`config.mk`:
```
export PLATFORM = asap7
export DESIGN_NAME = ram32_fifo_reader
export DESIGN_NICKNAME = d
export VERILOG_FILES = /design/src/rtl/ram32_fifo_reader.sv
export SDC_FILE = /design/constraint.sdc
export NUM_CORES = 1
export LEC_CHECK = 0
export ABC_AREA = 0
export BUFFER_PORTS_ARGS = -buffer_cell BUFx2_ASAP7_75t_R
export CAP_MARGIN = 20
export CORE_MARGIN = 1.2
export CORE_UTILIZATION = 45
export CORNER = TC
export DETAILED_ROUTE_END_ITERATION = 8
export PLACE_DENSITY = 0.65
export REMOVE_ABC_BUFFERS = 1
export SLEW_MARGIN = 5
export SYNTH_ARGS = -nofsm -noshare
export SYNTH_HDL_FRONTEND = slang
export SYNTH_SLANG_ARGS = --single-unit
```
`constraint.sdc`:
```
# times in ps, capacitances in fF
create_clock -name CLK -period 420 [get_ports CLK]
set_clock_uncertainty 5 [all_clocks]
set_input_delay 21 -clock CLK [delete_from_list [all_inputs] [get_ports CLK]]
set_output_delay 21 -clock CLK [all_outputs]
set_load 0.5 [all_outputs]
```
`src/rtl/ram32_fifo_reader.sv`:
```
// ----------------------------------------------------------------------------
// ram32_fifo_reader
//
// 32-deep first-word-fall-through FIFO. The words are stored in a 32 x WIDTH
// distributed RAM, which is written synchronously and read asynchronously.
// A registered output stage sits in front of the RAM and holds the head word,
// so the consumer always sees registered data.
//
// Parameters
//   WIDTH   data width in bits (1..64)
//   INIT    power-up value of every RAM word and of RD_DATA before reset
//
// Ports
//   CLK      in   single clock, rising edge
//   RST      in   asynchronous active-high reset
//   WR_EN    in   write request
//   WR_DATA  in   write data
//   FULL     out  occupancy is 32
//   RD_EN    in   consume the head word shown on RD_DATA
//   RD_DATA  out  registered head word, valid while EMPTY is low
//   EMPTY    out  no word is presented on RD_DATA
//   COUNT    out  occupancy 0..32 (RAM words plus the output register)
//   OVF      out  sticky: a write was attempted while FULL
//   UDF      out  sticky: a read was attempted while EMPTY
// ----------------------------------------------------------------------------
module ram32_fifo_reader #(
   parameter int          WIDTH = 8,
   parameter logic [63:0] INIT  = 64'd0
) (
   input  logic             CLK,
   input  logic             RST,
   input  logic             WR_EN,
   input  logic [WIDTH-1:0] WR_DATA,
   output logic             FULL,
   input  logic             RD_EN,
   output logic [WIDTH-1:0] RD_DATA,
   output logic             EMPTY,
   output logic [5:0]       COUNT,
   output logic             OVF,
   output logic             UDF
);

   // Storage and output register power up to INIT; reset never touches the RAM.
   logic [WIDTH-1:0] mem_r [0:31] = '{default: INIT[WIDTH-1:0]};
   logic [WIDTH-1:0] rd_data_r    = INIT[WIDTH-1:0];

   logic [4:0] wr_ptr_r;
   logic [4:0] rd_ptr_r;
   logic [5:0] ram_cnt_r;
   logic       out_vld_r;
   logic [5:0] count_r;
   logic       full_r;
   logic       ovf_r;
   logic       udf_r;

   logic       wr_acc_s;
   logic       rd_acc_s;
   logic       load_s;
   logic [5:0] ram_cnt_nxt_s;
   logic       out_vld_nxt_s;
   logic [5:0] count_nxt_s;

   // Acceptance, output-stage load and next-state occupancy.
   always_comb begin
      wr_acc_s      = 1'b0;
      rd_acc_s      = 1'b0;
      load_s        = 1'b0;
      ram_cnt_nxt_s = ram_cnt_r;
      out_vld_nxt_s = out_vld_r;
      count_nxt_s   = count_r;

      // FULL is the registered flag, so a read in the same cycle cannot
      // make room for a write; that write is dropped.
      wr_acc_s = WR_EN & ~full_r;
      rd_acc_s = RD_EN & out_vld_r;
      // Refill the output register whenever it is empty or being consumed.
      load_s   = (ram_cnt_r != 6'd0) & (~out_vld_r | rd_acc_s);

      ram_cnt_nxt_s = ram_cnt_r + {5'd0, wr_acc_s} - {5'd0, load_s};

      if (load_s) begin
         out_vld_nxt_s = 1'b1;
      end else if (rd_acc_s) begin
         out_vld_nxt_s = 1'b0;
      end else begin
         out_vld_nxt_s = out_vld_r;
      end

      count_nxt_s = ram_cnt_nxt_s + {5'd0, out_vld_nxt_s};
   end

   // RAM write port. While the output register is valid ram_cnt stays at or
   // below 31, so the written word is never the one being read this cycle.
   always_ff @(posedge CLK) begin
      if (wr_acc_s) begin
         mem_r[wr_ptr_r] <= WR_DATA;
      end
   end

   // Pointers, occupancy, output stage and sticky error flags.
   always_ff @(posedge CLK or posedge RST) begin
      if (RST) begin
         wr_ptr_r  <= 5'd0;
         rd_ptr_r  <= 5'd0;
         ram_cnt_r <= 6'd0;
         out_vld_r <= 1'b0;
         count_r   <= 6'd0;
         full_r    <= 1'b0;
         ovf_r     <= 1'b0;
         udf_r     <= 1'b0;
         rd_data_r <= '0;
      end else begin
         ram_cnt_r <= ram_cnt_nxt_s;
         out_vld_r <= out_vld_nxt_s;
         count_r   <= count_nxt_s;
         full_r    <= (count_nxt_s == 6'd32);

         if (wr_acc_s) begin
            wr_ptr_r <= wr_ptr_r + 5'd1;
         end else begin
            wr_ptr_r <= wr_ptr_r;
         end

         // Asynchronous RAM read feeds the output register directly.
         if (load_s) begin
            rd_data_r <= mem_r[rd_ptr_r];
            rd_ptr_r  <= rd_ptr_r + 5'd1;
         end else begin
            rd_data_r <= rd_data_r;
            rd_ptr_r  <= rd_ptr_r;
         end

         if (WR_EN & full_r) begin
            ovf_r <= 1'b1;
         end else begin
            ovf_r <= ovf_r;
         end

         if (RD_EN & ~out_vld_r) begin
            udf_r <= 1'b1;
         end else begin
            udf_r <= udf_r;
         end
      end
   end

   assign FULL    = full_r;
   assign RD_DATA = rd_data_r;
   assign EMPTY   = ~out_vld_r;
   assign COUNT   = count_r;
   assign OVF     = ovf_r;
   assign UDF     = udf_r;

endmodule

```
# After elaboration in Yosys (flattened, before gate mapping)
# Memory sizes are Yosys's and may differ from the RTL's. A register that Yosys moved wholly into a read port is not among the register bits.
# Cells that the tools add are included.
# op_classes
n_addsub,5
n_eq_ne,1
n_mux,4
n_bitwise,8
n_reduce_logical,1
# ops
operator,n
6-bit by 1-bit adder with 6-bit output,2
"5-bit by 1-bit adder with 5-bit output, second input constant",2
"6-bit == test, second input constant",1
6-bit nonzero test,1
6-bit by 1-bit subtractor with 6-bit output,1
1-bit bitwise AND,5
1-bit two-way mux,4
1-bit NOT,2
1-bit bitwise OR,1
# word_totals
ff_bits,26
ramBits,256
input_bits,12
output_inout_bits,18
elab_cells,28
memories,1
# mem_list
name,depth,width,read_ports,rd_ports_with_merged_regs,wr,line_no,text
mem_r,32,8,1,1,1,44,logic [WIDTH-1:0] mem_r [0:31] = '{default: INIT[WIDTH-1:0]};

# Logic depth before layout (Yosys ltp)
# Gate-level depths: netlist (run 1).
# depth
word_depth,6
ltp_mapped,13
ltp_nobuf,11

# Worst setup path after synthesis (run 1)
# OpenSTA, ideal clock, no wires.
# synth_timing
kind,register to register
start,register ram_cnt_r[1]
end,register count_r[5] (netlist: COUNT[5])
setup_ps,23.6
arrival_ps,439.4
required_time_ps,391.4
setup_slack_ps,-48.0
stages_incl_launch_ff,13
path_buffers,2
synth_period_minus_slack_ps,468.0
path_cell_list,DFFASRHQNx1 -> BUFx6f -> AND4x2 -> AOI21x1 -> BUFx2 -> NAND2x1 -> AOI21x1 -> FAx1 -> XNOR2x2 -> XNOR2x2 -> OA211x2 -> AND3x2 -> XNOR2x1
# synth_between
elab_chain_len,4
word_cells_on_any_way,6
classes_between,3 x add/sub; 1 x mux; 1 x bitwise; 1 x reduce/logical
# synth_lines
item,line_no,text
"start, declared",49,logic [5:0] ram_cnt_r;
"start signal, assigned",113,ram_cnt_r <= ram_cnt_nxt_s;
"parallel branches: the longest is 2 deep, another holds 6-bit by 1-bit adder with 6-bit output",--,
6-bit by 1-bit subtractor with 6-bit output *,79,"ram_cnt_nxt_s = ram_cnt_r + {5'd0, wr_acc_s} - {5'd0, load_s};"
named net ram_cnt_nxt_s[2],59,logic [5:0] ram_cnt_nxt_s;
6-bit by 1-bit adder with 6-bit output *,89,"count_nxt_s = ram_cnt_nxt_s + {5'd0, out_vld_nxt_s};"
named net count_nxt_s[5],61,logic [5:0] count_nxt_s;
"end signal, assigned",115,count_r <= count_nxt_s;
"end, declared",51,logic [5:0] count_r;
# Mark *: on every way through the listed nets, which the timed path passes.
# A chain may end at the register's enable or synchronous reset.

==> metrics.yaml, run 1 <==
status: "completed"
viasPerCell: 7.688
leakage_uw: 0.1713
rsz0062_at_grt: "false"
seqCellArea_um2: 87.54
antenna_cells: 0
drt_pass1_iterations: 3
drt_iter0_markers: 320
drive_gt1_share_pct: 31.08
start_util_pct: 46.05
power_density_mw_per_mm2: 20910
required_ps: 506
yosys_warnings: 1
cp_max_fo: 142
dp_cells: 1678
drv_slew: 0
worstSetupPathType: "register to register"
netlist_area_um2: 202.1
n_fill_cell: 2184
clock_latency_ps: 99
io_buffer_count: 29
core_um2: 439.0
die_h_um: 23.59
cts_tree: "done"
yosysUniqueCellTypes: 38
cts.repair.resized: 0
area_delta_synth_final_pct: 5.172
via_count: 13580
nets: 1596
place_congestion: 0.5534
ys_ff_latch: 290
fmaxAchievable_mhz: 2447
layout_commonest_cell: "NAND2x1"
setup_viol: 0
overflow: 0
wl_um: 4367
num_rows: 77
die_w_um: 23.59
worstPathCellList: "BUFx24 -> OA211x2 -> OR3x1 -> AND4x1 -> OR4x1 -> OA21x2"
dp_hpwl_um: 2723
track_usage_pct: 9.297
cts_hold_buf: 19
numCtsBuffers: 37
crit_path_top_delay_cell: "OA211x2"
period_needed_ps: 408.7
hold_class: "input port to asynchronous set/reset pin"
drc: 0
r2r_start: "rd_ptr_r[0]"
cp-end-kind: "register"
final_cell_mix: "307 x NAND2x1, 256 x DFFHQNx1, 172 x OA21x2"
grt_start_max_net_pins: 143
syn_area_per_cell_um2: 0.1290
final_cells: 1766
dieArea_um2: 556.6
multiInputGateArea_um2: 96.16
first_global_vias: 11590
tightest_slew_ps: 204.8
synth_cells: 1567
fin_util_pct: 48.43
grt_pass1_wl_um: 6588
clockBufferDepth: 3
vdd_drop_max_mv: 9.456
clock-root-buffer: "BUFx4"
finalCritPeriodShare_pct: 97.31
clock_sinks: 290
wl_per_cell_um: 2.473
io_pins: 30
cts-htree-levels: 2
cap_violations: 0
final_hold_viol_count: 0
yosysSeqAreaShare_pct: 43.31
worstPathArrival_ps: 495
postCtsSetupBuffers: 0
cp-startpoint: "rd_ptr_r[0]"
clk_pin_slew_worst_paths_ps: 16
critical_path.max_stage_delay_ps: 91
ant_nets: 0
start_kind: "register"
slew_headroom_pct: 36.01
[where the power goes]
part | internal [uW] | total, uW | leakage, uW | switching, uW
Sequential | 1510 | 1770 | 0.0637 | 263
Combinational | 1050 | 1960 | 0.0954 | 912
Clock | 407 | 710 | 0.0123 | 303
Total | 2970 | 4440 | 0.171 | 1480
[cells by family after synthesis]
kind of cell	share of synthesized area [%]
simple gates	23.42
other cells	0.02164
fa+ha+maj	0.1010
flops	43.31
compound gates	22.53
buf+inv	9.096
xor+xnor	1.515
[per-layer routing]
layer  wire [um]  GRT usage (%)  part of all wire (%)  vias to the layer above
M6             0              0                     0                        0
M5            76          1.591                   1.7                        0
M4           422          2.228                   9.7                       73
M7             0              0                     0                        -
M1             -              -                     -                     5199
M2          1805          23.24                    41                     7580
M3          2063          18.26                    47                      725
[per-stage QoR]
step                hold WS, ps  total power [uW]  setup slack (ps)  instance area [um^2]  setup TNS [ps]
floorplan                 23.15              3366            -473.6                 191.6           -5199
global placement          42.06              3727             27.75                 201.6               0
detailed placement        42.21              3741             24.46                 201.6               0
CTS                      0.8878              4441             20.64                 212.5               0
global route             0.9912              4587             9.063                 212.6               0
finish                    1.170              4445             11.30                 212.6               0
[final timing paths]
path | depth (start not counted) | endpoint | slack, ps
min in group CLK | 6 | UDF | 8
hold / removal | 6 | out_vld_r | 1
setup / recovery | 6 | RD_DATA[6] | 11
hold reg to reg | 2 | mem_r[19][6] | 60
setup reg to reg | 6 | RD_DATA[6] | 11
max in group asynchronous | 6 | RD_DATA[5] | 367
[area by class of cell]
class / count / area share (%)
Clock inverter: 1 / 0.03429
Sequential cell: 290 / 41.18
Inverter: 145 / 3.011
Tap cell: 154 / 2.112
Timing Repair Buffer: 80 / 3.285
Tie cell: 34 / 0.6996
Multi-Input combinational cell: 995 / 45.23
Clock buffer: 67 / 4.444
[cell usage after synthesis, drive strengths merged]
| library cell | count | share of area (%) |
|---|---|---|
| XOR2 | 3 | 0.24 |
| DFFASRHQN | 34 | 6.4 |
| AO33 | 11 | 0.79 |
| NAND2 | 307 | 13 |
| FA | 1 | 0.10 |
| OR3 | 48 | 2.1 |
| OA21 | 172 | 8.7 |
| OR5 | 3 | 0.17 |
| AOI21 | 3 | 0.17 |
| INV | 145 | 3.2 |
| OR4 | 8 | 0.40 |
| AO21 | 132 | 5.7 |
| OAI21 | 1 | 0.058 |
| TIEHI | 1 | 0.022 |
| XNOR2 | 16 | 1.3 |
| AND5 | 1 | 0.058 |
| OR2 | 9 | 0.39 |
| AO221 | 1 | 0.072 |
| AND4 | 15 | 0.76 |
| AND3 | 39 | 1.7 |
| OA211 | 109 | 6.3 |
| BUF | 136 | 5.9 |
| AND2 | 21 | 0.94 |
| DFFHQN | 256 | 37 |
| OA33 | 7 | 0.50 |
| NOR2 | 84 | 3.6 |
| AO32 | 4 | 0.23 |
[registers in the layout, summed over array words and instances, names as in the netlist]
register / flops
wr_ptr_r: 5
mem_r: 256
UDF: 1
ram_cnt_r: 6
FULL: 1
OVF: 1
rd_ptr_r: 5
out_vld_r: 1
COUNT: 6
RD_DATA: 8
[critical path: cells and delay by family, from the launching register on]
kind                   cells  cell delay (ps)
AOI/OAI and AO/OA          2              110
buffers and inverters      1               46
DFF                        1               80
and+or+nand+nor            3               99
Power figures use the tool's default switching activity.
==> run 2, diff against run 1 <==
--- a/config.mk
+++ b/config.mk
@@ -5,7 +5,7 @@
 export SDC_FILE = /design/constraint.sdc
 export NUM_CORES = 1
 export LEC_CHECK = 0
-export ABC_AREA = 0
+export ABC_AREA = 1
 export BUFFER_PORTS_ARGS = -buffer_cell BUFx2_ASAP7_75t_R
 export CAP_MARGIN = 20
 export CORE_MARGIN = 1.2
==> metrics.yaml, run 2 <==
status: "completed"  # unchanged
largest_register_ffs: 256  # unchanged
synth-simple-area-share_pct: 16.86  # was 23.42%
crit_path_top_delay_cell: "DFFASRHQNx1"  # was OA211x2
yosysMostFrequentCell: "DFFHQNx1"  # was NAND2x1
finalCritPeriodShare_pct: 92.96  # was 97.31%
synth_comb_area_leader: "compound AO/OA/AOI/OAI gates"  # was simple AND/OR/NAND/NOR gates
clock-root-buffer: "BUFx4"  # unchanged
clk_pin_slew_worst_paths_ps: 17  # was 16 ps
postCtsSetupBuffers: 0  # unchanged
clockBufferDepth: 3  # unchanged
layout_commonest_cell: "DFFHQNx1"  # was NAND2x1
core_um2: 427.7  # was 439.0 um^2
first_global_vias: 11810  # was 11590
grt_pass1_wl_um: 6757  # was 6588 um
power_density_mw_per_mm2: 20400  # was 20910 mW/mm^2
track_usage_pct: 10.02  # was 9.297%
wl_um: 4512  # was 4367 um
synth_area_leaders: "DFFHQNx1 38%, OA21x2 12%, AO21x1 9.6%"  # was DFFHQNx1 37%, NAND2x1 13%, OA21x2 8.7%
final_cell_mix: "256 x DFFHQNx1, 235 x OA21x2, 216 x AO21x1"  # was 307 x NAND2x1, 256 x DFFHQNx1, 172 x OA21x2
viasPerCell: 7.539  # was 7.688
leakage_uw: 0.1777  # was 0.1713 uW
ys_ff_latch: 290  # unchanged
die_w_um: 23.32  # was 23.59 um
yosysUniqueCellTypes: 33  # was 38
dp_cells: 1695  # was 1678
vdd_drop_max_mv: 6.802  # was 9.456 mV
synth_fa_ha_area_share_pct: 0.1036  # was 0.1010%
grt_start_max_net_pins: 51  # was 143
tightest_slew_ps: 217.1  # was 204.8 ps
final_hold_viol_count: 0  # unchanged
area_delta_synth_final_pct: 9.017  # was 5.172%
cts-htree-levels: 2  # unchanged
drv_slew: 0  # unchanged
num_rows: 76  # was 77
critical_path.max_stage_delay_ps: 76  # was 91 ps
nets: 1630  # was 1596
fin_setup_tns_ps: 0  # unchanged
clock_latency_ps: 99  # about the same
setup_viol: 0  # unchanged
final_cells: 1796  # was 1766
synth_top_area_cell: "DFFHQNx1"  # unchanged
async_reset_ff_share_pct: 11.72  # unchanged
placed_area_um2: 203.0  # was 201.6 um^2
worstPathCellList: "NAND2x1 -> INVx2 -> AOI21x1 -> NOR2x2 -> OA21x2 -> FAx1 -> INVx2 -> NAND3x1 -> AOI21x1 -> NAND3x1 -> NAND2x2"  # was BUFx24 -> OA211x2 -> OR3x1 -> AND4x1 -> OR4x1 -> OA21x2
start_kind: "register"  # unchanged
worstPathArrival_ps: 469  # was 495 ps
via_count: 13540  # was 13580
top_register: "mem_r"  # unchanged
worstSetupPathType: "register to register"  # unchanged
antenna_cells: 0  # unchanged
period_needed_ps: 390.4  # was 408.7 ps
wl_per_cell_um: 2.512  # was 2.473 um
ant_nets: 0  # unchanged
cts.repair.resized: 0  # unchanged
cp_max_fo: 4  # was 142
synth_compound_area_share_pct: 29.32  # was 22.53%
synth-main-ff-cell: "DFFHQNx1"  # unchanged
overflow: 0  # unchanged
synth_top_area_share_pct: 37.90  # was 36.93%
drc: 0  # unchanged
cts_tree: "done"  # unchanged
die_h_um: 23.32  # was 23.59 um
synth_common_cells: "256 x DFFHQNx1, 235 x OA21x2, 216 x AO21x1, 198 x NAND2x1, 165 x INVx1"  # was 307 x NAND2x1, 256 x DFFHQNx1, 172 x OA21x2, 143 x INVx1, 130 x AO21x1
rsz0062_at_grt: "false"  # unchanged
cap_violations: 0  # unchanged
drt_iter0_markers: 243  # was 320
reg2reg_slack_ps: 30  # was 11 ps
cp-end-kind: "register"  # unchanged
final_area_um2: 214.7  # was 212.6 um^2
numCtsBuffers: 37  # unchanged
syn_area_per_cell_um2: 0.1296  # was 0.1290 um^2
netlist_area_um2: 197.0  # was 202.1 um^2
synth_cells: 1520  # was 1567
fmaxAchievable_mhz: 2561  # was 2447 MHz
yosys_warnings: 1  # unchanged
hold_class: "input port to register"  # was input port to asynchronous set/reset pin
synthXorXnorAreaFrac_pct: 1.636  # was 1.515%
clock_sinks: 290  # unchanged
start_util_pct: 46.05  # about the same
cts_hold_buf: 34  # was 19
yosysSeqAreaShare_pct: 44.44  # was 43.31%
io_buffer_count: 29  # unchanged
power_uw: 4381  # was 4445 uW
io_pins: 30  # unchanged
dp_hpwl_um: 2752  # was 2723 um
place_congestion: 0.5699  # was 0.5534
drive_gt1_share_pct: 29.87  # was 31.08%
required_ps: 498  # was 506 ps
dieArea_um2: 543.9  # was 556.6 um^2
drt_pass1_iterations: 4  # was 3
slew_headroom_pct: 32.16  # was 36.01%
==> run 2: cell types whose count changed after synthesis, sizes merged, moves of 18 or more <==
cell,delta
OA211,-93
AND2,-18
OA21,+63
OR3,-35
NOR2,+46
NAND2,-103
AND3,-25
AO21,+84
BUF,-35
OAI21,+36
AO221,+21
INV,+24
==> run 2: final cells by class <==
cell class / instances / area, um^2
Inverter: 169 / 7.494
Tap cell: 152 / 4.432
Timing Repair Buffer: 126 / 10.21
Clock buffer: 65 / 9.098
Fill cell: 2224 / 213.0
Tie cell: 34 / 1.487
Clock inverter: 1 / 0.07290
Multi-Input combinational cell: 959 / 94.39
Sequential cell: 290 / 87.54
==> run 2: routing by layer <==
| metal | vias to the layer above | GRT usage (%) | routed length, um |
|---|---|---|---|
| M1 | 5157 | - | - |
| M7 | - | 0 | 0 |
| M2 | 7624 | 25.15 | 1845 |
| M3 | 682 | 19.69 | 2136 |
| M4 | 77 | 2.397 | 449 |
| M5 | 0 | 1.622 | 81 |
| M6 | 0 | 0 | 0 |
==> run 2: worst paths after layout <==
check | start | endpoint | cells after the start
max in group asynchronous | RST | COUNT[3] | 8
worst min register to register | mem_r[6][6] | mem_r[6][6] | 2
worst max register to register | ram_cnt_r[3] | COUNT[5] | 11
min in group asynchronous | RST | COUNT[2] | 7
worst max-delay path | ram_cnt_r[3] | COUNT[5] | 11
worst min-delay path | WR_DATA[5] | mem_r[29][5] | 4
==> run 2: kinds of logic after synthesis <==
| kind of cell | after synthesis |
|---|---|
| DFF | 290 |
| and+or+nand+nor | 370 |
| buffers and inverters | 270 |
| xor gates and xnor gates | 20 |
| other | 1 |
| AOI/OAI and AO/OA | 568 |
| adders and majority gates | 1 |
==> run 2: power by group <==
part	leakage (uW)	internal, uW	total (uW)	switching (uW)
clock network	0.0118	393	689	295
logic	0.102	1010	2020	1000
registers	0.0635	1490	1680	190
==> run 2: critical path: cells and delay by family, from the launching register on <==
kind	cells	cell delay [ps]
adder cells (fa/ha/maj)	1	57
flip-flops	1	76
AND/OR/NAND/NOR	5	109
AO/OA/AOI/OAI	3	82
buffers and inverters	2	42
==> run 2: per-stage QoR <==
step	setup slack, ps	hold slack (ps)	util, %
after floorplan	-546.5	23.15	-
after global placement	31.98	42.07	47.46
after detailed placement	26.64	42.14	47.46
after CTS	29.79	0.2749	50.18
after global routing	14.25	0.1216	50.20
final	29.57	5.387	50.20
